<file path="src/rtl/ara_runtime_profiler.sv">
// rtl/ara_runtime_profiler.sv - Ara vector-runtime window sequencer with {cycles, instrs} record FIFO
// Measures SW-gated runtime windows, snapshots runtime at quiescent points, and queues one record per window.
module ara_runtime_profiler #(
    parameter int unsigned CntWidth  = 64,
    parameter int unsigned InsnWidth = 32,
    parameter int unsigned NrRecords = 4
) (
    input  logic                           clk_i,
    input  logic                           rst_ni,
    input  logic                           sw_en_i,
    input  logic                           clr_i,
    input  logic                           acc_req_valid_i,
    input  logic                           acc_req_ready_i,
    input  logic                           ara_idle_i,
    output logic                           busy_o,
    output logic [CntWidth-1:0]            runtime_o,
    output logic                           rec_valid_o,
    input  logic                           rec_ready_i,
    output logic [CntWidth-1:0]            rec_cycles_o,
    output logic [InsnWidth-1:0]           rec_insns_o,
    output logic [$clog2(NrRecords+1)-1:0] nr_rec_o,
    output logic                           overflow_o
);
    localparam int unsigned PtrW = $clog2(NrRecords);
    localparam int unsigned NrW  = $clog2(NrRecords+1);
    localparam logic [CntWidth-1:0]  CntOne  = 1;
    localparam logic [InsnWidth-1:0] InsnOne = 1;
    localparam logic [PtrW-1:0]      PtrOne  = 1;
    localparam logic [NrW-1:0]       NrOne   = 1;
    localparam logic [NrW-1:0]       NrFull  = NrW'(NrRecords);

    typedef enum logic [1:0] {IDLE, ARMED, RUNNING, DRAIN} state_e;

    state_e               state_q, state_d;
    logic [CntWidth-1:0]  cyc_q, cyc_d, runtime_q, runtime_d, cyc_inc;
    logic [InsnWidth-1:0] insn_q, insn_d, insn_inc;
    logic                 dispatch, quiet, push, pop, full, wr_en;
    logic [PtrW-1:0]      wr_ptr_q, rd_ptr_q;
    logic [NrW-1:0]       cnt_q;
    logic                 ovf_q;
    logic [CntWidth-1:0]  mem_cyc_q  [NrRecords];
    logic [InsnWidth-1:0] mem_insn_q [NrRecords];

    assign dispatch = acc_req_valid_i & acc_req_ready_i;
    assign quiet    = ara_idle_i & ~acc_req_valid_i;
    assign cyc_inc  = (&cyc_q) ? cyc_q : cyc_q + CntOne;
    assign insn_inc = (dispatch && !(&insn_q)) ? insn_q + InsnOne : insn_q;

    always_comb begin
        state_d   = state_q;
        cyc_d     = cyc_q;
        insn_d    = insn_q;
        runtime_d = runtime_q;
        push      = 1'b0;
        case (state_q)
            IDLE: if (sw_en_i) state_d = ARMED;
            ARMED: begin
                if (!sw_en_i) begin
                    state_d = IDLE;
                end else if (acc_req_valid_i) begin
                    state_d = RUNNING;
                    cyc_d   = CntOne;
                    insn_d  = dispatch ? InsnOne : '0;
                end
            end
            RUNNING: begin
                cyc_d  = cyc_inc;
                insn_d = insn_inc;
                if (quiet)    runtime_d = cyc_q;
                if (!sw_en_i) state_d   = DRAIN;
            end
            DRAIN: begin
                cyc_d  = cyc_inc;
                insn_d = insn_inc;
                if (quiet) begin
                    runtime_d = cyc_q;
                    push      = 1'b1;
                    state_d   = sw_en_i ? ARMED : IDLE;
                end
            end
            default: state_d = IDLE;
        endcase
        // Clear discards the open window; the snapshot register is deliberately kept.
        if (clr_i) begin
            state_d = IDLE;
            cyc_d   = '0;
            insn_d  = '0;
            push    = 1'b0;
        end
    end

    always_ff @(posedge clk_i or negedge rst_ni) begin
        if (!rst_ni) begin
            state_q   <= IDLE;
            cyc_q     <= '0;
            insn_q    <= '0;
            runtime_q <= '0;
        end else begin
            state_q   <= state_d;
            cyc_q     <= cyc_d;
            insn_q    <= insn_d;
            runtime_q <= runtime_d;
        end
    end

    // A push into a full FIFO survives only if the head leaves in the same cycle.
    assign full  = (cnt_q == NrFull);
    assign pop   = rec_ready_i & (cnt_q != '0) & ~clr_i;
    assign wr_en = push & (~full | pop);

    always_ff @(posedge clk_i or negedge rst_ni) begin
        if (!rst_ni) begin
            wr_ptr_q <= '0;
            rd_ptr_q <= '0;
            cnt_q    <= '0;
            ovf_q    <= 1'b0;
        end else if (clr_i) begin
            wr_ptr_q <= '0;
            rd_ptr_q <= '0;
            cnt_q    <= '0;
            ovf_q    <= 1'b0;
        end else begin
            if (wr_en) wr_ptr_q <= wr_ptr_q + PtrOne;
            if (pop)   rd_ptr_q <= rd_ptr_q + PtrOne;
            if (wr_en && !pop)      cnt_q <= cnt_q + NrOne;
            else if (!wr_en && pop) cnt_q <= cnt_q - NrOne;
            if (push && !wr_en) ovf_q <= 1'b1;
        end
    end

    always_ff @(posedge clk_i) begin
        if (wr_en) begin
            mem_cyc_q[wr_ptr_q]  <= cyc_q;
            mem_insn_q[wr_ptr_q] <= insn_q;
        end
    end

    assign busy_o       = (state_q == RUNNING) || (state_q == DRAIN);
    assign runtime_o    = runtime_q;
    assign rec_valid_o  = (cnt_q != '0);
    assign rec_cycles_o = rec_valid_o ? mem_cyc_q[rd_ptr_q] : '0;
    assign rec_insns_o  = rec_valid_o ? mem_insn_q[rd_ptr_q] : '0;
    assign nr_rec_o     = cnt_q;
    assign overflow_o   = ovf_q;
endmodule
</file>
<file path="config.mk">
export PLATFORM = ihp-sg13g2
export DESIGN_NAME = ara_runtime_profiler
export DESIGN_NICKNAME = d
export VERILOG_FILES = /design/src/rtl/ara_runtime_profiler.sv
export SDC_FILE = /design/constraint.sdc
export NUM_CORES = 1
export LEC_CHECK = 0
export BUFFER_PORTS_ARGS = -buffer_cell sg13g2_buf_2
export CORE_UTILIZATION = 49
export CTS_CLUSTER_DIAMETER = 60
export DETAILED_ROUTE_END_ITERATION = 16
export PLACE_DENSITY = 0.69
export SYNTH_ARGS = -nofsm -noshare
export SYNTH_HDL_FRONTEND = slang
export SYNTH_SLANG_ARGS = --single-unit
</file>
<file path="constraint.sdc">
create_clock -name clk_i -period 5.3 [get_ports clk_i]
set_input_delay 1.59 -clock clk_i [delete_from_list [all_inputs] [get_ports clk_i]]
set_output_delay 1.59 -clock clk_i [all_outputs]
set_load 0.02 [all_outputs]
</file>
Word-level counts from Yosys, hierarchy flattened. Memories as Yosys holds them, arrays and structs flattened. Cells that the tools add are included.

Memory bits (writable): 384. Latch bits: 0. Word-level logic and storage cells: 94. Output and inout bits: 166. Memory bits (read-only): 0. Memories kept: 2. Register bits after elaboration: 170. Bits of input ports: 8.

$add $sub $neg: 6. Eq/ne operators: 12. Multiplexer cells: 35. Div/mod/pow operators: 0. Bitwise logic cells: 9. Shift-type cells: 0. $mul: 0. Magnitude comparators: 0. Reduce and logical (&&, ||, !) cells: 22.

Memory list: mem_cyc_q (words 4, bits a word 64, read ports 1, clocked after Yosys merged registers in 0, wr ports 1, RTL line 41) `logic [CntWidth-1:0] mem_cyc_q [NrRecords];`; mem_insn_q (words 4, bits a word 32, read ports 1, clocked after Yosys merged registers in 0, wr ports 1, RTL line 42) `logic [InsnWidth-1:0] mem_insn_q [NrRecords];`.

Operators by type and width (number): $mux 64 (5); $mux 32 (5); $pmux 64 s2 (1); $add 64x1->64 const B (1); $pmux 32 s2 (1); $reduce_and 64->1 (1); $add 32x1->32 const B (1); $reduce_and 32->1 (1); $mux 2 (10); $ne 3x3->1 const B (6); $reduce_and 4->1 (3); $mux 1 (9); $mux 3 (3); $reduce_bool 3->1 (3); $pmux 2 s4 (1); $reduce_bool 2->1 (3); $and 1x1->1 (5); $add 2x1->2 const B (2); $eq 2x2->1 const B (2); $logic_and 1x1->1 (4); $ne 4x4->1 const B (1); $add 3x1->3 const B (1); $eq 3x3->1 const B (1); $logic_not 1->1 (3); other kinds (9) (11).

Logic depth before layout (Yosys ltp). Gate-level depths: netlist (run 1).

Depth after elaboration: 11. Mapped depth: 12. Gate-level depth less buffers: 6.

Worst setup path after synthesis (run 1). Ideal clock, no wire load.

Path type: reg2out. Start: register rd_ptr_q[0]. End: output rec_insns_o[23]. Cell stages (with the launch flop): 6. Arrival time: 1.250 ns. Required time: 3.710 ns. Path slack: 2.460 ns. Buffers on the path: 3. Cell sequence: dfrbpq_1 > buf_1 > buf_2 > buf_1 > mux4_1 > nor2b_1.

Cells in the longest elaborated chain, start to end: 2.

Ends and longest elaborated chain: start: declaration (RTL line 38) `logic [PtrW-1:0] wr_ptr_q, rd_ptr_q;`; start signal: assignment (RTL line 124) `if (pop) rd_ptr_q <= rd_ptr_q + PtrOne;`; $mem_v2 4x32; $mux 32 (RTL line 142) `assign rec_insns_o = rec_valid_o ? mem_insn_q[rd_ptr_q] : '0;`; end: declaration (RTL line 20) `output logic [InsnWidth-1:0] rec_insns_o,`.

Every way passes these cells.

Worst setup path in the final report (run 1).
Start: register cnt_q[0] (netlist: nr_rec_o[0]). End: output rec_cycles_o[12].

Cells in the longest elaborated chain, start to end: 2.

Ends and longest elaborated chain: start: declaration (RTL line 39) `logic [NrW-1:0] cnt_q;`; start signal: assignment (RTL line 125) `if (wr_en && !pop) cnt_q <= cnt_q + NrOne;`; start signal: assignment (RTL line 126) `else if (!wr_en && pop) cnt_q <= cnt_q - NrOne;`; $reduce_bool 3->1 (RTL line 140) `assign rec_valid_o = (cnt_q != '0);`; $mux 64 (RTL line 141) `assign rec_cycles_o = rec_valid_o ? mem_cyc_q[rd_ptr_q] : '0;`; end: declaration (RTL line 19) `output logic [CntWidth-1:0] rec_cycles_o,`.

Every way passes these cells.

==> impl_metrics.env, run 1 <==
export IMPL_status="finished with violations"
export IMPL_violations="fanout limit"
export IMPL_postLayoutCoreUtil=0.5784
export IMPL_dp_hpwl_um=68170
export IMPL_r2r_cells=6
export IMPL_die_h_um=350.1
export IMPL_ctsRootBufferMaster="buf_16"
export IMPL_drc=0
export IMPL_yosysSeqAreaShare=0.5580
export IMPL_stdcell_count=2834
export IMPL_fin_hold_ws_ns=0.2806
export IMPL_synth_distinct_cells=39
export IMPL_cts_setup_buffers=0
export IMPL_ys_ff_latch=554
export IMPL_hold_buffers=0
export IMPL_period_share=0.7263
export IMPL_clk_latency_ns=0.34
export IMPL_tns_ns=0
export IMPL_h_tree_depth=4
export IMPL_cap_violations=0
export IMPL_hp_class="flip-flop to flip-flop"
export IMPL_start_util=0.4991
export IMPL_fin_skew_ns=0.01154
export IMPL_worstMarginPinSlew_ns=0.9652
export IMPL_power_leakage_nw=2943
export IMPL_nNetsFinal=2813
export IMPL_fmax_ghz=0.2598
export IMPL_crit_type="flip-flop to output port"
export IMPL_grt_pass1_wl_um=137600
export IMPL_power_density_nw_per_um2=176.8
export IMPL_ir_drop_mv=4.419
export IMPL_area_growth_pct=15.88
export IMPL_drv_fanout=1
export IMPL_finalHoldViolations=0
export IMPL_cts_tree="built"
export IMPL_synth_avg_cell_area_um2=22.33
export IMPL_rsz0062_at_grt="no"
export IMPL_rows=82
export IMPL_num_antenna_cells=0
export IMPL_cts_buffer_depth=3
export IMPL_cts_resized=0
export IMPL_n_fill_cell=4819
export IMPL_ys_warnings_count=1
export IMPL_place_area_um2=51660
export IMPL_min_period_ns=3.849
export IMPL_endpoint_kind="output port"
export IMPL_io_buffers=173
export IMPL_overflow=0
export IMPL_coreArea_um2=97450
export IMPL_synth_area_um2=48640
export IMPL_die_w_um=350.1
export IMPL_setup_viol=0
export IMPL_gp_congestion=0.4968
export IMPL_wl_per_cell_um=31.75
export IMPL_grt_pass1_vias=18740
export IMPL_vias=17540
export IMPL_critPathMaxFanout=8
export IMPL_maxSlewViolCount=0
export IMPL_drive_above_1_share=0.1147
export IMPL_worstPathRequired_ns=3.71
export IMPL_n_tap_cell=0
export IMPL_final_area_um2=56370
export IMPL_grt_max_degree=17
export IMPL_numClockSinks=554
export IMPL_cp_data_arrival_time_ns=2.26
export IMPL_ant_nets=0
export IMPL_dieArea_um2=122500
export IMPL_multi_input_area_um2=18020
export IMPL_grt_usage=0.09522
export IMPL_slew_headroom=0.6151
export IMPL_ys_flop_type="dfrbpq_1"
export IMPL_via_per_inst=6.187
export IMPL_place_inst=2708
export IMPL_start_kind="flip-flop"
export IMPL_drtIter0Drc=811
export IMPL_hold_depth=2
export IMPL_drt_total_wl_um=89980
export IMPL_antenna_found_initial=0
export IMPL_seq_area_um2=27140
export IMPL_cts_made_buffers=95
export IMPL_synthCells=2178
export IMPL_path_clk_slew_ns=0.02
export IMPL_io_pins=174
export IMPL_dr_pass1_iters=5
## layout make-up
type                       instances  area share
multi-input combinational       1296      0.3198
inverter                          42    0.004088
clock buffer                     102     0.08015
clock inverter                    24    0.003316
timing repair buffer             432     0.06174
sequential                       554      0.4815
tie                              384     0.04944
## sequential cells by signal, indices dropped and copies added, names as in the netlist
| register | cells |
|---|---|
| mem_cyc_q | 256 |
| mem_insn_q | 128 |
| cyc_q | 64 |
| runtime_o | 64 |
| insn_q | 32 |
| nr_rec_o | 3 |
| rd_ptr_q | 2 |
| state_q | 2 |
| wr_ptr_q | 2 |
| overflow_o | 1 |
## cell families (layout without fill, tap and decap cells)
group | after synthesis | in the layout | synth area share
muxes | 451 | 451 | 0.2078
DFF | 554 | 554 | 0.5580
buffers and inverters | 327 | 600 | 0.07132
other | 1 | 384 | 0.0001492
xor gates and xnor gates | 10 | 10 | 0.002984
AOI/OAI and AO/OA | 260 | 260 | 0.05032
and+or+nand+nor | 575 | 575 | 0.1094
## power breakdown
group          total, mW  internal (mW)  switching [mW]
Sequential          5.71           5.69          0.0134
Clock               4.10           2.75            1.35
Combinational      0.163         0.0415           0.122
Total               9.97           8.48            1.48
## worst max-delay path: stages, from the launching register on
cell and delay [ns]:
dfrbpq_1 0.23, nor3_1 0.77, buf_2 0.33, buf_1 0.21
buf_1 0.20, nor2b_1 0.07, buf_2 0.10
## final timing paths
check                                           start                          to  slack [ns]
setup / recovery              nr_rec_o[0]$_DFFE_PN0P_            rec_cycles_o[12]        1.45
hold / removal             mem_cyc_q[3][47]$_DFFE_PP_  mem_cyc_q[3][47]$_DFFE_PP_        0.28
setup reg to reg                 cyc_q[3]$_DFFE_PN0P_       cyc_q[59]$_DFFE_PN0P_        3.06
hold reg to reg            mem_cyc_q[3][47]$_DFFE_PP_  mem_cyc_q[3][47]$_DFFE_PP_        0.28
max in group asynchronous                      rst_ni   runtime_o[27]$_DFFE_PN0P_        2.70
min in group asynchronous                      rst_ni   runtime_o[59]$_DFFE_PN0P_        1.54
## stage by stage
step | power, mW | worst slack [ns]
2_1_floorplan | 5.859 | 2.460
3_3_place_gp | 5.904 | 1.632
3_5_place_dp | 5.909 | 1.533
4_1_cts | 9.991 | 1.291
5_1_grt | 10.18 | 1.105
6_report | 9.968 | 1.451
## cell usage in the layout, fill, tap and decap left out, types with 14 or more instances in the layout
cell type | netlist | layout
buf_2 | 83 | 186
nand3b_1 | 15 | 15
a21oi_1 | 63 | 63
and2_1 | 16 | 16
mux4_1 | 96 | 96
or4_1 | 17 | 17
dfrbpq_1 | 554 | 554
nand3_1 | 71 | 71
nor2_1 | 60 | 60
buf_1 | 113 | 245
o21ai_1 | 172 | 172
nand4_1 | 50 | 50
nor3_1 | 21 | 21
buf_16 | 3 | 97
nor2b_1 | 105 | 105
a21o_1 | 14 | 14
nand2_1 | 149 | 149
tiehi | 1 | 384
mux2_1 | 350 | 350
inv_1 | 41 | 48
## synthesized netlist by cell type, types with 2 or more instances
cell type,count,area [um2]
nand3b_1,15,190.5
a21oi_1,63,571.5
or2_1,9,81.65
mux2_2,5,99.79
buf_16,3,136.1
buf_2,83,753.0
inv_1,41,223.2
nand2_1,149,1081
buf_8,31,731.2
a21oi_2,2,29.03
a221oi_1,3,43.55
dfrbpq_1,554,27140
or3_1,13,165.1
o21ai_1,172,1560
and3_1,10,127.0
mux2_1,350,6350
nor4_1,11,119.8
nor4_2,4,87.09
mux4_1,96,3658
xnor2_1,9,130.6
nand2b_1,8,72.58
nand3_1,71,644.1
and2_1,16,145.2
nor2_1,60,435.5
a21o_1,14,177.8
nor3_2,5,81.65
nor3_1,21,190.5
or4_1,17,246.8
and4_1,9,130.6
a22oi_1,6,65.09
nand4_1,50,544.3
nor2b_1,105,952.6
buf_4,55,798.3
buf_1,113,820.1
## metal layers
layer   vias up  GRT usage  routed length, um
Metal1     9092          -                  -
Metal2     8139     0.2351              48090
Metal3      302     0.1522              40000
Metal4        2   0.001098               1884
Metal5        -          0                  1
(Power assumes the default switching activity.)
==> run 2, diff against run 1 <==
==> constraint.sdc (replaced) <==
create_clock -name clk_i -period 3.9 [get_ports clk_i]
set_input_delay 1.17 -clock clk_i [delete_from_list [all_inputs] [get_ports clk_i]]
set_output_delay 1.17 -clock clk_i [all_outputs]
set_load 0.02 [all_outputs]
==> run 2 against run 1 <==
Largest power group unchanged. Die area did not move. Final area up 0.30%. The flow still finishes with violations (fanout limit). Wire length rose by 0.50%. Critical endpoint is now rec_cycles_o[34]. Total power rose by 36%. Clock-buffer cell count rose by 3. Clock skew shrank 0.0060 ns. Global-route usage up 0.071 points. Clock power grew 37%.
==> impl_metrics.env, run 2 (synthesized netlist as in run 1, its figures left out) <==
export IMPL_grtUsagemetal4=0.0002403
export IMPL_cap_violations=0
export IMPL_cp_data_arrival_time_ns=1.96
export IMPL_path_clk_slew_ns=0.02
export IMPL_drtIter0Drc=908
export IMPL_slew_headroom=0.7377
export IMPL_grtUsagemetal2=0.2347
export IMPL_largest_reg_flops=256
export IMPL_status="finished with violations"
export IMPL_wl_per_cell_um=31.81
export IMPL_die_w_um=350.1
export IMPL_rrSetupSlack_ns=1.57
export IMPL_stdcell_count=2843
export IMPL_grt_max_degree=17
export IMPL_cts_resized=0
export IMPL_fmax_ghz=0.3199
export IMPL_critPathMaxFanout=8
export IMPL_power_leakage_nw=2929
export IMPL_cts_setup_buffers=0
export IMPL_multi_input_area_um2=18020
export IMPL_critPathLaunch="rd_ptr_q[0]$_DFFE_PN0P_"
export IMPL_r2r_cells=7
export IMPL_num_antenna_cells=0
export IMPL_ctsRootBufferMaster="buf_16"
export IMPL_min_period_ns=3.126
export IMPL_fin_hold_ws_ns=0.2819
export IMPL_busiest_layer="Metal2"
export IMPL_hold_buffers=0
export IMPL_via_per_inst=6.204
export IMPL_drive_above_1_share=0.1150
export IMPL_hp_class="flip-flop to flip-flop"
export IMPL_place_inst=2719
export IMPL_worstPathRequired_ns=2.73
export IMPL_ant_nets=0
export IMPL_rsz0062_at_grt="no"
export IMPL_seq_area_um2=27140
export IMPL_n_fill_cell=4859
export IMPL_coreArea_um2=97450
export IMPL_area_growth_pct=16.23
export IMPL_setup_viol=0
export IMPL_start_util=0.4991
export IMPL_layout_commonest_cell="dfrbpq_1"
export IMPL_numClockSinks=554
export IMPL_drv_fanout=1
export IMPL_maxSlewViolCount=0
export IMPL_clk_latency_ns=0.33
export IMPL_rr_endpoint="cyc_q[40]$_DFFE_PN0P_"
export IMPL_largest_register="mem_cyc_q"
export IMPL_dieArea_um2=122500
export IMPL_endpoint="rec_cycles_o[34]"
export IMPL_violations="fanout limit"
export IMPL_antenna_found_initial=0
export IMPL_route_metal4_wl_um=1535
export IMPL_ir_drop_mv=8.278
export IMPL_fin_skew_ns=0.005500
export IMPL_h_tree_depth=4
export IMPL_overflow=0
export IMPL_io_pins=174
export IMPL_rows=82
export IMPL_grt_usage=0.09594
export IMPL_crit_type="flip-flop to output port"
export IMPL_io_buffers=173
export IMPL_tns_ns=0
export IMPL_endpoint_kind="output port"
export IMPL_reg_top3="mem_cyc_q (256), mem_insn_q (128)"
export IMPL_cts_buffer_depth=3
export IMPL_wl_metal3_um=40310
export IMPL_grt_pass1_wl_um=139600
export IMPL_dr_pass1_iters=5
export IMPL_n_tap_cell=0
export IMPL_vias=17640
export IMPL_mostFrequentLayoutCells="554 x dfrbpq_1, 384 x tiehi, 350 x mux2_1, 248 x buf_1, 192 x buf_2"
export IMPL_postLayoutCoreUtil=0.5802
export IMPL_nNetsFinal=2823
export IMPL_start_kind="flip-flop"
export IMPL_drt_total_wl_um=90430
export IMPL_use_metal3=0.1557
export IMPL_grt_pass1_vias=19020
export IMPL_worstMarginPinSlew_ns=0.6576
export IMPL_finalHoldViolations=0
export IMPL_cts_made_buffers=94
export IMPL_power_density_nw_per_um2=240.5
export IMPL_timing_rr_start="cyc_q[3]$_DFFE_PN0P_"
export IMPL_gp_congestion=0.5017
export IMPL_wl_metal2_um=48580
export IMPL_cts_tree="built"
export IMPL_die_h_um=350.1
export IMPL_dp_hpwl_um=68620
export IMPL_power_mw=13.60
export IMPL_drc=0
export IMPL_period_share=0.8016
## run 2: changes by cell type in the layout (fill, tap and decap cells not counted)
cell	previous run	this run
buf_16	97	99
inv_1	48	52
inv_2	11	6
buf_8	5	7
buf_2	186	192
inv_4	7	3
buf_1	245	248
buf_4	1	2
## run 2: per-stage QoR
step                      instance area [um2]  worst slack [ns]
final                                   56540            0.7736
after global routing                    56540            0.6126
after CTS                               56540            0.6958
after detailed placement                51780            0.8557
after global placement                  51780            0.9540
after floorplan                         51420             1.480
## run 2: worst min-delay path by stage
stage | start | end | slack, ns | cells past startpoint
3_5_place_dp | mem_cyc_q[2][37]$_DFFE_PP_ | mem_cyc_q[2][37]$_DFFE_PP_ | 0.28 | 2
5_1_grt | mem_cyc_q[3][50]$_DFFE_PP_ | mem_cyc_q[3][50]$_DFFE_PP_ | 0.29 | 2
6_report | runtime_o[63]$_DFFE_PN0P_ | runtime_o[63]$_DFFE_PN0P_ | 0.28 | 2
2_1_floorplan | mem_cyc_q[2][0]$_DFFE_PP_ | mem_cyc_q[2][0]$_DFFE_PP_ | 0.26 | 2
4_1_cts | mem_cyc_q[2][37]$_DFFE_PP_ | mem_cyc_q[2][37]$_DFFE_PP_ | 0.28 | 2
3_3_place_gp | mem_cyc_q[3][39]$_DFFE_PP_ | mem_cyc_q[3][39]$_DFFE_PP_ | 0.27 | 2
## run 2: per-layer routing
metal / vias to the layer above / part of all wire
Metal5: - / 0.00013
Metal4: 2 / 0.017
Metal3: 277 / 0.45
Metal2: 8250 / 0.54
Metal1: 9110 / -
## run 2: layout make-up
type | count | share of cell area
Sequential cell | 554 | 0.4800
Multi-Input combinational cell | 1296 | 0.3188
Clock buffer | 105 | 0.08193
Timing Repair Buffer | 443 | 0.06358
Tie cell | 384 | 0.04929
Inverter | 42 | 0.004076
Clock inverter | 19 | 0.002279
## run 2: power breakdown
group	internal [mW]	switching, mW	total (mW)
registers	7.74	0.0168	7.75
clock network	3.82	1.81	5.62
logic	0.0560	0.164	0.220
total	11.6	1.99	13.6
## run 2: worst max-delay path, stage by stage, from the launching register on
cell	delay, ns
dfrbpq_1	0.39
buf_2	0.27
buf_4	0.20
buf_1	0.24
mux4_1	0.32
nor2b_1	0.09
buf_2	0.11
